<file path="src/rtl/stopwatch_ctrl.sv">
// -----------------------------------------------------------------------------
// stopwatch_ctrl
//
// Start/stop/lap stopwatch sequencer for the two-digit BCD event counter and
// its 7-segment display path. Two active-low push-buttons are synchronized
// and edge-detected (no debounce). A prescaler divides clk down to count
// steps. The live count runs 00..99 in BCD. A lap register holds a frozen
// copy of the count for display while counting continues underneath.
//
// Parameters
//   DIV    clk cycles per count increment (>= 2)
//   DIV_W  prescaler width, 2**DIV_W >= DIV
//
// Ports
//   clk         system clock, all state changes on the rising edge
//   clr         asynchronous active-low reset
//   btn_ss      start/stop button, active-low, asynchronous to clk
//   btn_lap     lap/clear button, active-low, asynchronous to clk
//   ones        displayed BCD ones digit (lap value in LAP, else live)
//   tens        displayed BCD tens digit (lap value in LAP, else live)
//   running     high in RUN or LAP
//   lap_active  high in LAP, display frozen
//   tick        one-cycle pulse in the cycle after each count increment
//   wrap        one-cycle pulse in the cycle after the 99 -> 00 rollover
// -----------------------------------------------------------------------------
module stopwatch_ctrl #(
   parameter int unsigned DIV   = 50000000,
   parameter int unsigned DIV_W = 26
) (
   input  logic       clk,
   input  logic       clr,
   input  logic       btn_ss,
   input  logic       btn_lap,
   output logic [3:0] ones,
   output logic [3:0] tens,
   output logic       running,
   output logic       lap_active,
   output logic       tick,
   output logic       wrap
);

   typedef enum logic [1:0] {
      IDLE  = 2'd0,
      RUN   = 2'd1,
      PAUSE = 2'd2,
      LAP   = 2'd3
   } state_t;

   localparam logic [DIV_W-1:0] PRE_LAST = DIV_W'(DIV - 1);

   // ---------------------------------------------------------------------------
   // Button synchronizers and falling-edge detectors
   // ---------------------------------------------------------------------------
   logic ss_meta, ss_sync, ss_prev;
   logic lap_meta, lap_sync, lap_prev;

   // NOTE: the synchronizer chain resets to 1 (button released) so that
   // leaving reset never looks like a press.
   always_ff @(posedge clk or negedge clr) begin
      if (!clr) begin
         ss_meta  <= 1'b1;
         ss_sync  <= 1'b1;
         ss_prev  <= 1'b1;
         lap_meta <= 1'b1;
         lap_sync <= 1'b1;
         lap_prev <= 1'b1;
      end else begin
         // NOTE: non-blocking assignments make every flop sample the value
         // from before the edge, which is what builds a real shift chain.
         ss_meta  <= btn_ss;
         ss_sync  <= ss_meta;
         ss_prev  <= ss_sync;
         lap_meta <= btn_lap;
         lap_sync <= lap_meta;
         lap_prev <= lap_sync;
      end
   end

   logic ss_press;
   logic lap_press;
   logic lap_go;

   assign ss_press  = ss_prev & ~ss_sync;
   assign lap_press = lap_prev & ~lap_sync;
   // Start/stop has priority: a lap press in the same cycle is dropped.
   assign lap_go    = lap_press & ~ss_press;

   // ---------------------------------------------------------------------------
   // BCD increment: returns {rollover, tens, ones}
   // ---------------------------------------------------------------------------
   function automatic logic [8:0] bcd_inc(input logic [3:0] t, input logic [3:0] o);
      logic [8:0] r;
      if (o != 4'd9)
         r = {1'b0, t, o + 4'd1};
      else if (t != 4'd9)
         r = {1'b0, t + 4'd1, 4'd0};
      else
         r = {1'b1, 4'd0, 4'd0};
      return r;
   endfunction

   // ---------------------------------------------------------------------------
   // State, prescaler, live count, lap register, pulse outputs
   // ---------------------------------------------------------------------------
   state_t           state;
   logic [DIV_W-1:0] pre;
   logic [3:0]       live_ones, live_tens;
   logic [3:0]       lap_ones, lap_tens;
   logic             counting;

   assign counting = (state == RUN) || (state == LAP);

   always_ff @(posedge clk or negedge clr) begin
      if (!clr) begin
         state     <= IDLE;
         pre       <= '0;
         live_ones <= 4'd0;
         live_tens <= 4'd0;
         lap_ones  <= 4'd0;
         lap_tens  <= 4'd0;
         tick      <= 1'b0;
         wrap      <= 1'b0;
      end else begin
         tick <= 1'b0;
         wrap <= 1'b0;

         // Counting depends on the current state only, so a step due on the
         // edge that leaves RUN/LAP still happens.
         if (counting) begin
            if (pre == PRE_LAST) begin
               pre <= '0;
               {wrap, live_tens, live_ones} <= bcd_inc(live_tens, live_ones);
               tick <= 1'b1;
            end else begin
               pre <= pre + 1'b1;
            end
         end else if (state == IDLE) begin
            pre <= '0;
         end
         // PAUSE: prescaler holds so resuming keeps the phase.

         case (state)
            IDLE: begin
               if (ss_press)
                  state <= RUN;
            end
            RUN: begin
               if (ss_press) begin
                  state <= PAUSE;
               end else if (lap_go) begin
                  state    <= LAP;
                  lap_ones <= live_ones;
                  lap_tens <= live_tens;
               end
            end
            LAP: begin
               if (ss_press)
                  state <= PAUSE;
               else if (lap_go)
                  state <= RUN;
            end
            PAUSE: begin
               if (ss_press) begin
                  state <= RUN;
               end else if (lap_go) begin
                  state     <= IDLE;
                  pre       <= '0;
                  live_ones <= 4'd0;
                  live_tens <= 4'd0;
               end
            end
            default: state <= IDLE;
         endcase
      end
   end

   // ---------------------------------------------------------------------------
   // Outputs: selected from registers only
   // ---------------------------------------------------------------------------
   assign ones       = (state == LAP) ? lap_ones : live_ones;
   assign tens       = (state == LAP) ? lap_tens : live_tens;
   assign running    = counting;
   assign lap_active = (state == LAP);

   // Digits never leave the BCD range, and a rollover always comes with a tick.
   a_live_bcd: assert property (@(posedge clk) disable iff (!clr)
      (live_ones <= 4'd9) && (live_tens <= 4'd9));
   a_wrap_tick: assert property (@(posedge clk) disable iff (!clr)
      wrap |-> tick);

endmodule
</file>
<file path="config.mk">
export PLATFORM = asap7
export DESIGN_NAME = stopwatch_ctrl
export DESIGN_NICKNAME = d
export VERILOG_FILES = /design/src/rtl/stopwatch_ctrl.sv
export SDC_FILE = /design/constraint.sdc
export NUM_CORES = 1
export LEC_CHECK = 0
export ABC_AREA = 1
export BUFFER_PORTS_ARGS = -buffer_cell BUFx2_ASAP7_75t_R
export CORE_MARGIN = 3
export CORE_UTILIZATION = 55
export CORNER = WC
export DETAILED_ROUTE_END_ITERATION = 7
export GPL_ROUTABILITY_DRIVEN = 0
export PLACE_DENSITY = 0.81
export SLEW_MARGIN = 5
export SYNTH_ARGS = -nofsm -noshare
export SYNTH_HDL_FRONTEND = slang
export SYNTH_SLANG_ARGS = --single-unit
</file>
<file path="constraint.sdc">
# times in ps, capacitances in fF
create_clock -name clk -period 718 [get_ports clk]
set_input_delay 35.9 -clock clk [delete_from_list [all_inputs] [get_ports clk]]
set_output_delay 35.9 -clock clk [all_outputs]
set_load 1 [all_outputs]
</file>
==> results of run 1 <==
## repair_timing
action,4_1_cts,5_1_grt
setup buffers,0,0
hold buffers,10,0
hold endpoints to repair,27,0
## cells by family (layout without fill, tap and decap cells)
kind of cell	count (synthesis)	count (layout)	synth area share
AOI/OAI and AO/OA	77	77	0.153
buffers and inverters	69	89	0.0755
and+or+nand+nor	222	222	0.395
other	1	52	0.000806
xor gates and xnor gates	4	4	0.0118
DFF	52	52	0.363
## per-stage QoR
step | area, um2 | std cells | hold slack, ps | setup WS, ps | power (W)
final | 59.5 | 566 | 8.03 | 141 | 0.000129
after global routing | 59.5 | 566 | 1.52 | 109 | 0.000134
after CTS | 59.5 | 566 | 7.83 | 142 | 0.000129
after detailed placement | 58.2 | 548 | 42.9 | 153 | 0.0000992
after global placement | 58.2 | 548 | 42.8 | 163 | 0.0000982
after floorplan | 56.5 | 476 | -6.94 | 314 | 0.0000978
## worst paths after layout
kind / from / slack (ps) / depth (start not counted) / endpoint
worst max register to register: state[0] / 141 / 6 / pre[7]
worst max-delay path: state[0] / 141 / 6 / pre[7]
worst min-delay path: clr / 8 / 4 / ss_meta
worst min register to register: ss_meta / 67 / 1 / ss_sync
max in group asynchronous: clr / 554 / 5 / lap_prev
min in group clk: btn_ss / 11 / 4 / ss_meta
## placed cells by master, fill, tap and decap left out
cell type / Yosys / routed
NAND3x1: 12 / 12
AO32x1: 1 / 1
OA211x2: 2 / 2
NOR3x1: 5 / 5
AND3x1: 10 / 10
INVx2: 5 / 5
AOI21x1: 26 / 26
INVx4: 0 / 1
XOR2x2: 4 / 4
NOR2x1: 88 / 88
NOR2x2: 4 / 4
BUFx2: 4 / 32
BUFx3: 4 / 1
TIEHIx1: 1 / 52
DFFASRHQNx1: 52 / 52
AO21x1: 24 / 24
AOI211x1: 1 / 1
OAI21x1: 13 / 13
INVx1: 47 / 47
NAND2x1: 67 / 67
NAND3x2: 1 / 1
INVx5: 0 / 1
AND4x1: 2 / 2
OA21x2: 7 / 7
AND2x2: 20 / 20
INVx3: 2 / 2
AND3x4: 1 / 1
OR3x1: 9 / 9
AOI22x1: 3 / 3
NAND2x2: 3 / 3
## power by group through the flow
| stage | logic, W | clock network, W | registers (W) |
|---|---|---|---|
| 4_1_cts | 0.0000484 | 0.0000307 | 0.0000501 |
| 3_3_place_gp | 0.0000470 | 0 | 0.0000512 |
| 6_report | 0.0000482 | 0.0000303 | 0.0000501 |
| 3_5_place_dp | 0.0000476 | 0 | 0.0000516 |
| 5_1_grt | 0.0000512 | 0.0000325 | 0.0000504 |
| 2_1_floorplan | 0.0000483 | 0 | 0.0000494 |
## registers in the layout, summed over array words and instances (netlist names), 2 cells and up
name       count
lap_ones       4
lap_tens       4
live_ones      4
pre           26
live_tens      4
state          2
## cells in the mapped netlist (all sizes together)
cell type,n,share of area
AND4,2,0.0038
XOR2,4,0.012
NOR2,92,0.15
TIEHI,1,0.00081
DFFASRHQN,52,0.36
OA211,2,0.0043
AND3,11,0.020
AO32,1,0.0022
NAND2,70,0.12
AOI21,26,0.056
INV,54,0.046
OAI21,13,0.028
AO21,24,0.039
AOI22,3,0.0081
NOR3,5,0.015
OR3,9,0.015
AOI211,1,0.0032
OA21,7,0.013
NAND3,13,0.041
AND2,20,0.032
BUF,15,0.030
## metal layers
metal,wire length [um],vias up
M7,0,-
M6,0,0
M5,10,2
M4,68,9
M3,497,142
M2,392,2019
M1,-,1418
## cell type report
cell class	instances	area share
well taps	70	0.0343
inverters	54	0.0419
repair buffers	27	0.0333
clock buffers	6	0.00735
flip-flops and latches	52	0.331
multi-input cells	303	0.511
tie cells	52	0.0382
clock inverters	2	0.00318
## worst max-delay path: cells and delay by family, from the launching register on
kind / cells / cell delay (ps)
DFF: 1 / 121
AOI/OAI and AO/OA: 2 / 55
buffers and inverters: 2 / 139
and+or+nand+nor: 2 / 229
==> out/metrics.cfg, run 1 <==
[layout]
seq_area_um2=19.7
multi_input_area_um2=30.4
drive_gt1_frac=0.169
nets=499
area_growth_pct=9.73
fill_cells=513
final_util=0.637
n_antenna_cell=0

[die]
die_area_um2=254
io_pins=16
die_w_um=15.9
initial_utilization=0.581
die-height_um=15.9
core_area_um2=93.4
rows=35

[grt]
track_usage=0.0472
grt_pass1_vias=3427
grt_first_pass_wirelength_mm=1.60
gr-usage-m3=0.102
use_m4=0.0100
grt.overflow.total=0
grt_use_m2=0.108
grt_busiest_layer=M2
grt_max_degree=28

[placement]
dp_hpwl_um=746
port_buffers=15

[cts]
ctsResizeCount=0
clk_latency_ps=90
path_clk_slew_ps=76
cts_made_buffers=5
clock-sinks=52
cts_root_buffer=BUFx2
cts_max_level=2
clock_path_buffers=2
cts_tree=built

[power_and_ir_drop]
pwr-share-comb=0.375
p_sw_frac=0.484
vdd.ir_drop.worst_v=0.00115
clkPwrFrac=0.236
seq_power_share=0.389
p_switching_w=0.0000622
leakage_nw=590
power.density_mw_per_mm2=2160
power.internal_w=0.0000657

[timing]
slew_headroom=0.343
rsz0062_at_grt=no
hold_viol=0
timing.fmax_mhz=1730
setup_viol=0
fin_tns_setup_ps=0
fin_skew_ps=12.2
worstMarginPinSlew_ps=210
period_needed_ps=577
min_period_over_period=0.803
slew_violations=0

[job]
max_cap_violations=0

[setup_path]
cp.arrival_ps=639
cp-end-kind=flip-flop
crit_slowest_cell=AND2x2
path_cells=INVx3, NOR2x1, AND2x2, INVx1, OAI21x1, AOI21x1
required_ps=781
start_kind=flip-flop
critical-path-max-stage-delay_ps=123
worstSetupPathType=flip-flop to flip-flop
cp_max_fo=22

[yosys]
syn-cell-area_um2=54.2
yosysWarnings=1
syn_area_per_cell_um2=0.128
syn_inst=425
synth-seq-cells=52
yosys.cell_types.count=30
synth-seq-area-share=0.363

[drt]
finalWirelength_um=969
wl_per_cell_um=1.71
drtPass1Iterations=2
avgViaCountPerCell=6.34
via_count=3590
antenna_left=0
drc=0
drt_iter0_markers=63

[outcome]
status=finished clean

[min_path]
min_path_type=input pin to async pin

Note: power is estimated with default switching activity, not from simulation.
==> inputs of run 2 (changes only) <==
Settings changed: ABC_AREA 1 to 0, PLACE_DENSITY 0.81 to 0.85.
Clock period 718 ps to 500 ps, I/O delays scaled along.
==> out/metrics.cfg, run 2 <==
[placement]
dpl_cell_area_um2=48.7  ; -16%
placedCellCount=431  ; -21%
dp_hpwl_um=611  ; -18%
port_buffers=15  ; unchanged

[timing]
min_period_over_period=0.972  ; +0.169
hold_viol=0  ; unchanged
fin_skew_ps=14.1  ; +1.93 ps
setup_viol=0  ; unchanged
fin_tns_setup_ps=0  ; unchanged
slew_headroom=0.438  ; +0.0950
rsz0062_at_grt=no
worstMarginPinSlew_ps=180  ; -30.4 ps
period_needed_ps=486  ; -90.5 ps
slew_violations=0  ; unchanged
timing.fmax_mhz=2060  ; +19%

[setup_path]
required_ps=560  ; -221 ps
regToRegEndpoint=live_ones[0]
r2r_start=pre[21]
cp.arrival_ps=546  ; -93 ps
crit_slowest_cell=DFFASRHQNx1
cp_top_family=simple AND/OR/NAND/NOR gates
critical-path-max-stage-delay_ps=120  ; -3 ps
start_kind=flip-flop
worstSetupPathType=flip-flop to flip-flop
cp_max_fo=10  ; -55%
path_buf_inv=1  ; -1
r2r_cells=6  ; unchanged
cp-end-kind=flip-flop
r2r_slack_ps=14  ; -128 ps
path_cells=OR5x1, OR3x1, OR3x2, BUFx2, NAND2x1, AND3x1

[yosys]
syn_inst=294  ; -31%
yosys.cell_types.count=37  ; +23%
synthArstFlopShare=1.00  ; unchanged
synth_area_leaders=DFFASRHQNx1 46%, OA21x2 5.9%, NAND2x1 5.1%
synth-seq-cells=52  ; unchanged
syn_area_per_cell_um2=0.147  ; +15%
synth_common_cells=52 x DFFASRHQNx1, 27 x INVx1, 25 x NAND2x1, 25 x OA21x2, 20 x OR3x1
synthFlopType=DFFASRHQNx1
yosysWarnings=1  ; unchanged
synth-seq-area-share=0.457  ; +0.0932
syn-cell-area_um2=43.2  ; -20%
synth_top_area_cell=DFFASRHQNx1
synth_top_area_frac=0.457  ; +0.0932
yosys.cell_count.top_type=DFFASRHQNx1

[grt]
grt.overflow.total=0  ; unchanged
track_usage=0.0462  ; -0.00105
grt_first_pass_wirelength_mm=1.40  ; -12%
grt_max_degree=26  ; -7.1%
grt_pass1_vias=2799  ; -18%

[layout]
area_growth_pct=17.8
stdcell_area_um2=50.9  ; -15%
layout_commonest_cell=BUFx2
final_util=0.690  ; +0.0530
nets=395  ; -21%
n_antenna_cell=0  ; unchanged
fill_cells=357  ; -30%
drive_gt1_frac=0.332  ; +0.162
largest_reg_flops=26  ; unchanged
final_cell_mix=56 x BUFx2, 52 x DFFASRHQNx1, 52 x TIEHIx1
top_register=pre
instances_no_fill=454  ; -20%

[drt]
avgViaCountPerCell=6.96  ; +9.7%
finalWirelength_um=845  ; -13%
antenna_left=0  ; unchanged
drt_iter0_markers=82  ; +30%
drc=0  ; unchanged
drtPass1Iterations=3  ; +1
via_count=3160  ; -12%
wl_per_cell_um=1.86  ; +8.7%

[cts]
cts_made_buffers=5  ; unchanged
cts_max_level=2  ; unchanged
clock-sinks=52  ; unchanged
cts_tree=built
cts_root_buffer=BUFx2
clock_path_buffers=2  ; unchanged
clk_latency_ps=91  ; about the same
path_clk_slew_ps=80  ; +4 ps

[die]
rows=31  ; -11%
core_area_um2=73.7  ; -21%
die-height_um=14.9  ; -6.7%
io_pins=16  ; unchanged
initial_utilization=0.586  ; +0.00518
die_w_um=14.9  ; -6.7%
die_area_um2=221  ; -13%

[power_and_ir_drop]
leakage_nw=508  ; -14%
power.density_mw_per_mm2=4840  ; +120%
vdd.ir_drop.worst_v=0.00164  ; +43%

[outcome]
status=finished clean

[job]
max_cap_violations=0  ; unchanged

[min_path]
min_path_type=input pin to async pin

==> run 2: changes by cell type after synthesis, sizes merged, moves of 7 or more <==
cell | previous run | this run
NAND3 | 13 | 0
NAND2 | 70 | 25
AO21 | 24 | 9
OR2 | 0 | 7
AND2 | 20 | 12
NOR2 | 92 | 13
OR3 | 9 | 21
OR4 | 0 | 17
AOI21 | 26 | 10
OA21 | 7 | 25
INV | 54 | 28
==> run 2: how the worst max path moves through the flow <==
stage	from	endpoint	slack, ps	depth (start not counted)
3_3_place_gp	pre[5]	pre[21]	34	6
6_report	pre[21]	live_ones[0]	14	6
4_1_cts	pre[5]	pre[21]	11	6
3_5_place_dp	pre[5]	pre[21]	25	6
2_1_floorplan	pre[12]	live_tens[0]	18	8
5_1_grt	pre[6]	pre[21]	3	6
==> run 2: per-layer routing <==
layer / wire length, um / up-vias / GRT usage
M5: 10 / 0 / 0.00798
M6: 0 / 0 / 0
M2: 296 / 1758 / 0.103
M7: 0 / - / 0
M3: 452 / 216 / 0.0990
M4: 86 / 16 / 0.0114
M1: - / 1170 / -
==> run 2: logic make-up after synthesis <==
| logic type | count (synthesis) | synth area share |
|---|---|---|
| DFF | 52 | 0.457 |
| AOI/OAI and AO/OA | 73 | 0.198 |
| buffers and inverters | 42 | 0.0594 |
| other | 1 | 0.00101 |
| xor gates and xnor gates | 6 | 0.0223 |
| and+or+nand+nor | 120 | 0.263 |
==> run 2: what timing repair did <==
item / 4_1_cts / 5_1_grt
resized for setup: 1 / 0
hold endpoints to repair: 33 / 0
setup buffers: 0 / 2
setup endpoints to repair: 2 / 2
cloned: 0 / 0
pin swaps: 0 / 0
hold buffers: 13 / 0
==> run 2: area by class of cell <==
| class | count | area [um2] | share of cell area |
|---|---|---|---|
| flip-flops and latches | 52 | 19.7 | 0.388 |
| repair buffers | 53 | 3.89 | 0.0765 |
| clock inverters | 2 | 0.408 | 0.00803 |
| tie cells | 52 | 2.27 | 0.0447 |
| well taps | 62 | 1.81 | 0.0356 |
| multi-input cells | 199 | 20.9 | 0.411 |
| inverters | 28 | 1.28 | 0.0252 |
| clock buffers | 6 | 0.569 | 0.0112 |
==> run 2: through the flow <==
stage / setup WS (ps) / hold slack (ps) / total power (W)
floorplan: 17.7 / -17.8 / 0.000174
global placement: 34.4 / 32.1 / 0.000195
detailed placement: 24.8 / 32.0 / 0.000197
CTS: 10.6 / 17.9 / 0.000246
global route: 2.91 / 18.1 / 0.000255
finish: 13.9 / 19.0 / 0.000246
==> run 2: worst min-delay path: stages <==
cell   delay (ps)
BUFx2          19
BUFx2          23
BUFx2          24
BUFx2          28
BUFx2          44
==> run 2: power breakdown <==
part	internal [W]	switching, W
Sequential	0.0000830	0.0000108
Clock	0.0000170	0.0000322
Combinational	0.0000433	0.0000593
Total	0.000143	0.000102
==> inputs of run 3 (changes only) <==
Clock period 500 ps to 430 ps, I/O delays scaled along.
==> out/metrics.cfg, run 3 (synthesis results as in run 2) <==
[outcome]
status=finished with violations
violations=negative setup slack

[setup_path]
endpoint=live_tens[2]
required_ps=489  ; -71 ps
r2r_cells=7  ; +1
cp.arrival_ps=517  ; -30 ps
start_kind=flip-flop
cp-end-kind=flip-flop
crit_start=state[0]
r2r_start=state[0]
r2r_slack_ps=-28  ; -42 ps
worstSetupPathType=flip-flop to flip-flop
cp_max_fo=4  ; -6
regToRegEndpoint=live_tens[2]

[die]
die_w_um=14.9  ; unchanged
die-height_um=14.9  ; unchanged
io_pins=16  ; unchanged
rows=31  ; unchanged
initial_utilization=0.586  ; unchanged
core_area_um2=73.7  ; unchanged
die_area_um2=221  ; unchanged

[cts]
clock-sinks=52  ; unchanged
cts_made_buffers=5  ; unchanged
cts_tree=built
cts_max_level=2  ; unchanged
path_clk_slew_ps=75  ; -5 ps
clock_path_buffers=2  ; unchanged
clk_latency_ps=89  ; -2 ps
cts_root_buffer=BUFx2

[power_and_ir_drop]
power.density_mw_per_mm2=5560  ; +15%
power_w=0.000309  ; +26%
leakage_nw=619  ; +22%
vdd.ir_drop.worst_v=0.00195  ; +19%

[timing]
rsz0062_at_grt=yes
setup_viol=21  ; +21
fin_tns_setup_ps=-248  ; -248 ps
slew_violations=0  ; unchanged
min_period_over_period=1.06  ; +0.0926
timing.fmax_mhz=2180  ; +6.2%
slew_headroom=0.530  ; +0.0922
hold_viol=0  ; unchanged
worstMarginPinSlew_ps=150  ; -29.5 ps
fin_skew_ps=12.9  ; -1.23 ps
fin_ws_ps=-27.9  ; -41.7 ps
period_needed_ps=458  ; -28.3 ps

[grt]
grt_pass1_vias=2992  ; +6.9%
track_usage=0.0470  ; +0.000856
grt_max_degree=34  ; +31%
grt.overflow.total=0  ; unchanged
grt_first_pass_wirelength_mm=1.42  ; +1.8%

[placement]
dp_hpwl_um=641  ; +4.9%
dpl_cell_area_um2=51.7  ; +6.0%
port_buffers=15  ; unchanged

[drt]
drtPass1Iterations=4  ; +1
drt_iter0_markers=61  ; -26%
drc=0  ; unchanged
finalWirelength_um=905  ; +7.1%
m2Wirelength_um=304  ; +2.7%
antenna_left=0  ; unchanged
routed-wl-m3_um=497  ; +10%
via_count=3418  ; +8.2%
dr_wl_m4_um=87  ; +1.2%
avgViaCountPerCell=6.72  ; -3.5%
wl_per_cell_um=1.78  ; -4.5%

[min_path]
min_path_type=input pin to async pin

[layout]
final_cell_mix=89 x BUFx2, 52 x DFFASRHQNx1, 52 x TIEHIx1
area_growth_pct=28.7
top_register=pre
stdcell_area_um2=55.6  ; +9.3%
n_antenna_cell=0  ; unchanged
largest_reg_flops=26  ; unchanged
layout_commonest_cell=BUFx2
fill_cells=320  ; -10%
multi_input_area_um2=21.1  ; +0.84%
nets=450  ; +14%
seq_area_um2=19.7  ; unchanged
drive_gt1_frac=0.416  ; +0.0845

[job]
max_cap_violations=0  ; unchanged

## run 3: cell count changes in the layout (fill, tap and decap cells not counted)
cell and change:
AND5x1 -1, BUFx2 +33, INVx3 +1, CKINVDCx5p33 -1
INVx4 -1, BUFx4f +2, BUFx3 +16, AND5x2 +1
BUFx6f +4, BUFx12f +1
## run 3: critical path, cell delays in order (launching register included)
cell,delay [ps]
DFFASRHQNx1,108
BUFx3,38
OR4x1,59
OR3x1,52
OR3x2,67
INVx5,18
AND5x1,61
AO21x2,27
## run 3: final cells by class
type / instances / share of cell area
Multi-Input combinational cell: 199 / 0.379
Sequential cell: 52 / 0.355
Timing Repair Buffer: 108 / 0.157
Tie cell: 52 / 0.0409
Tap cell: 62 / 0.0325
Inverter: 28 / 0.0231
Clock buffer: 7 / 0.0115
Clock inverter: 1 / 0.00131
## run 3: what timing repair did
item                                    CTS  global route
endpoints found under the setup margin   30            28
hold buffers                             11             0
gates cloned                              0             1
resized for setup                         9            12
pin swaps                                18            16
setup buffers                            12            12
hold endpoints to repair                 21             0
## run 3: how the worst min path moves through the flow
stage / from / to
after detailed placement: btn_ss / ss_meta
final: clr / lap_ones[1]
after global placement: btn_lap / lap_meta
after global routing: clr / lap_ones[1]
after floorplan: clr / lap_meta
after CTS: clr / lap_ones[1]
## run 3: report_power, final
group          leakage [nW]  internal (W)   total, W  switching (W)
logic                   504     0.0000708   0.000147      0.0000755
clock network          11.0     0.0000197  0.0000542      0.0000346
registers               105     0.0000965   0.000108      0.0000116
## run 3: per-stage QoR
step	hold slack (ps)	cells	utilization	setup WS (ps)
after floorplan	-21.3	345	-	-50.5
after global placement	28.4	465	0.701	-10.5
after detailed placement	28.5	465	0.701	-12.1
after CTS	11.6	496	0.736	-25.3
after global routing	10.6	509	0.754	-32.1
final	8.75	509	0.754	-27.9
## run 3: routing by layer
layer / vias to the layer above / GRT usage / part of all wire
M7: - / 0 / 0
M6: 0 / 0 / 0
M5: 0 / 0.00922 / 0.017
M4: 21 / 0.0128 / 0.096
M3: 227 / 0.105 / 0.55
M2: 1890 / 0.0984 / 0.34
M1: 1280 / - / -
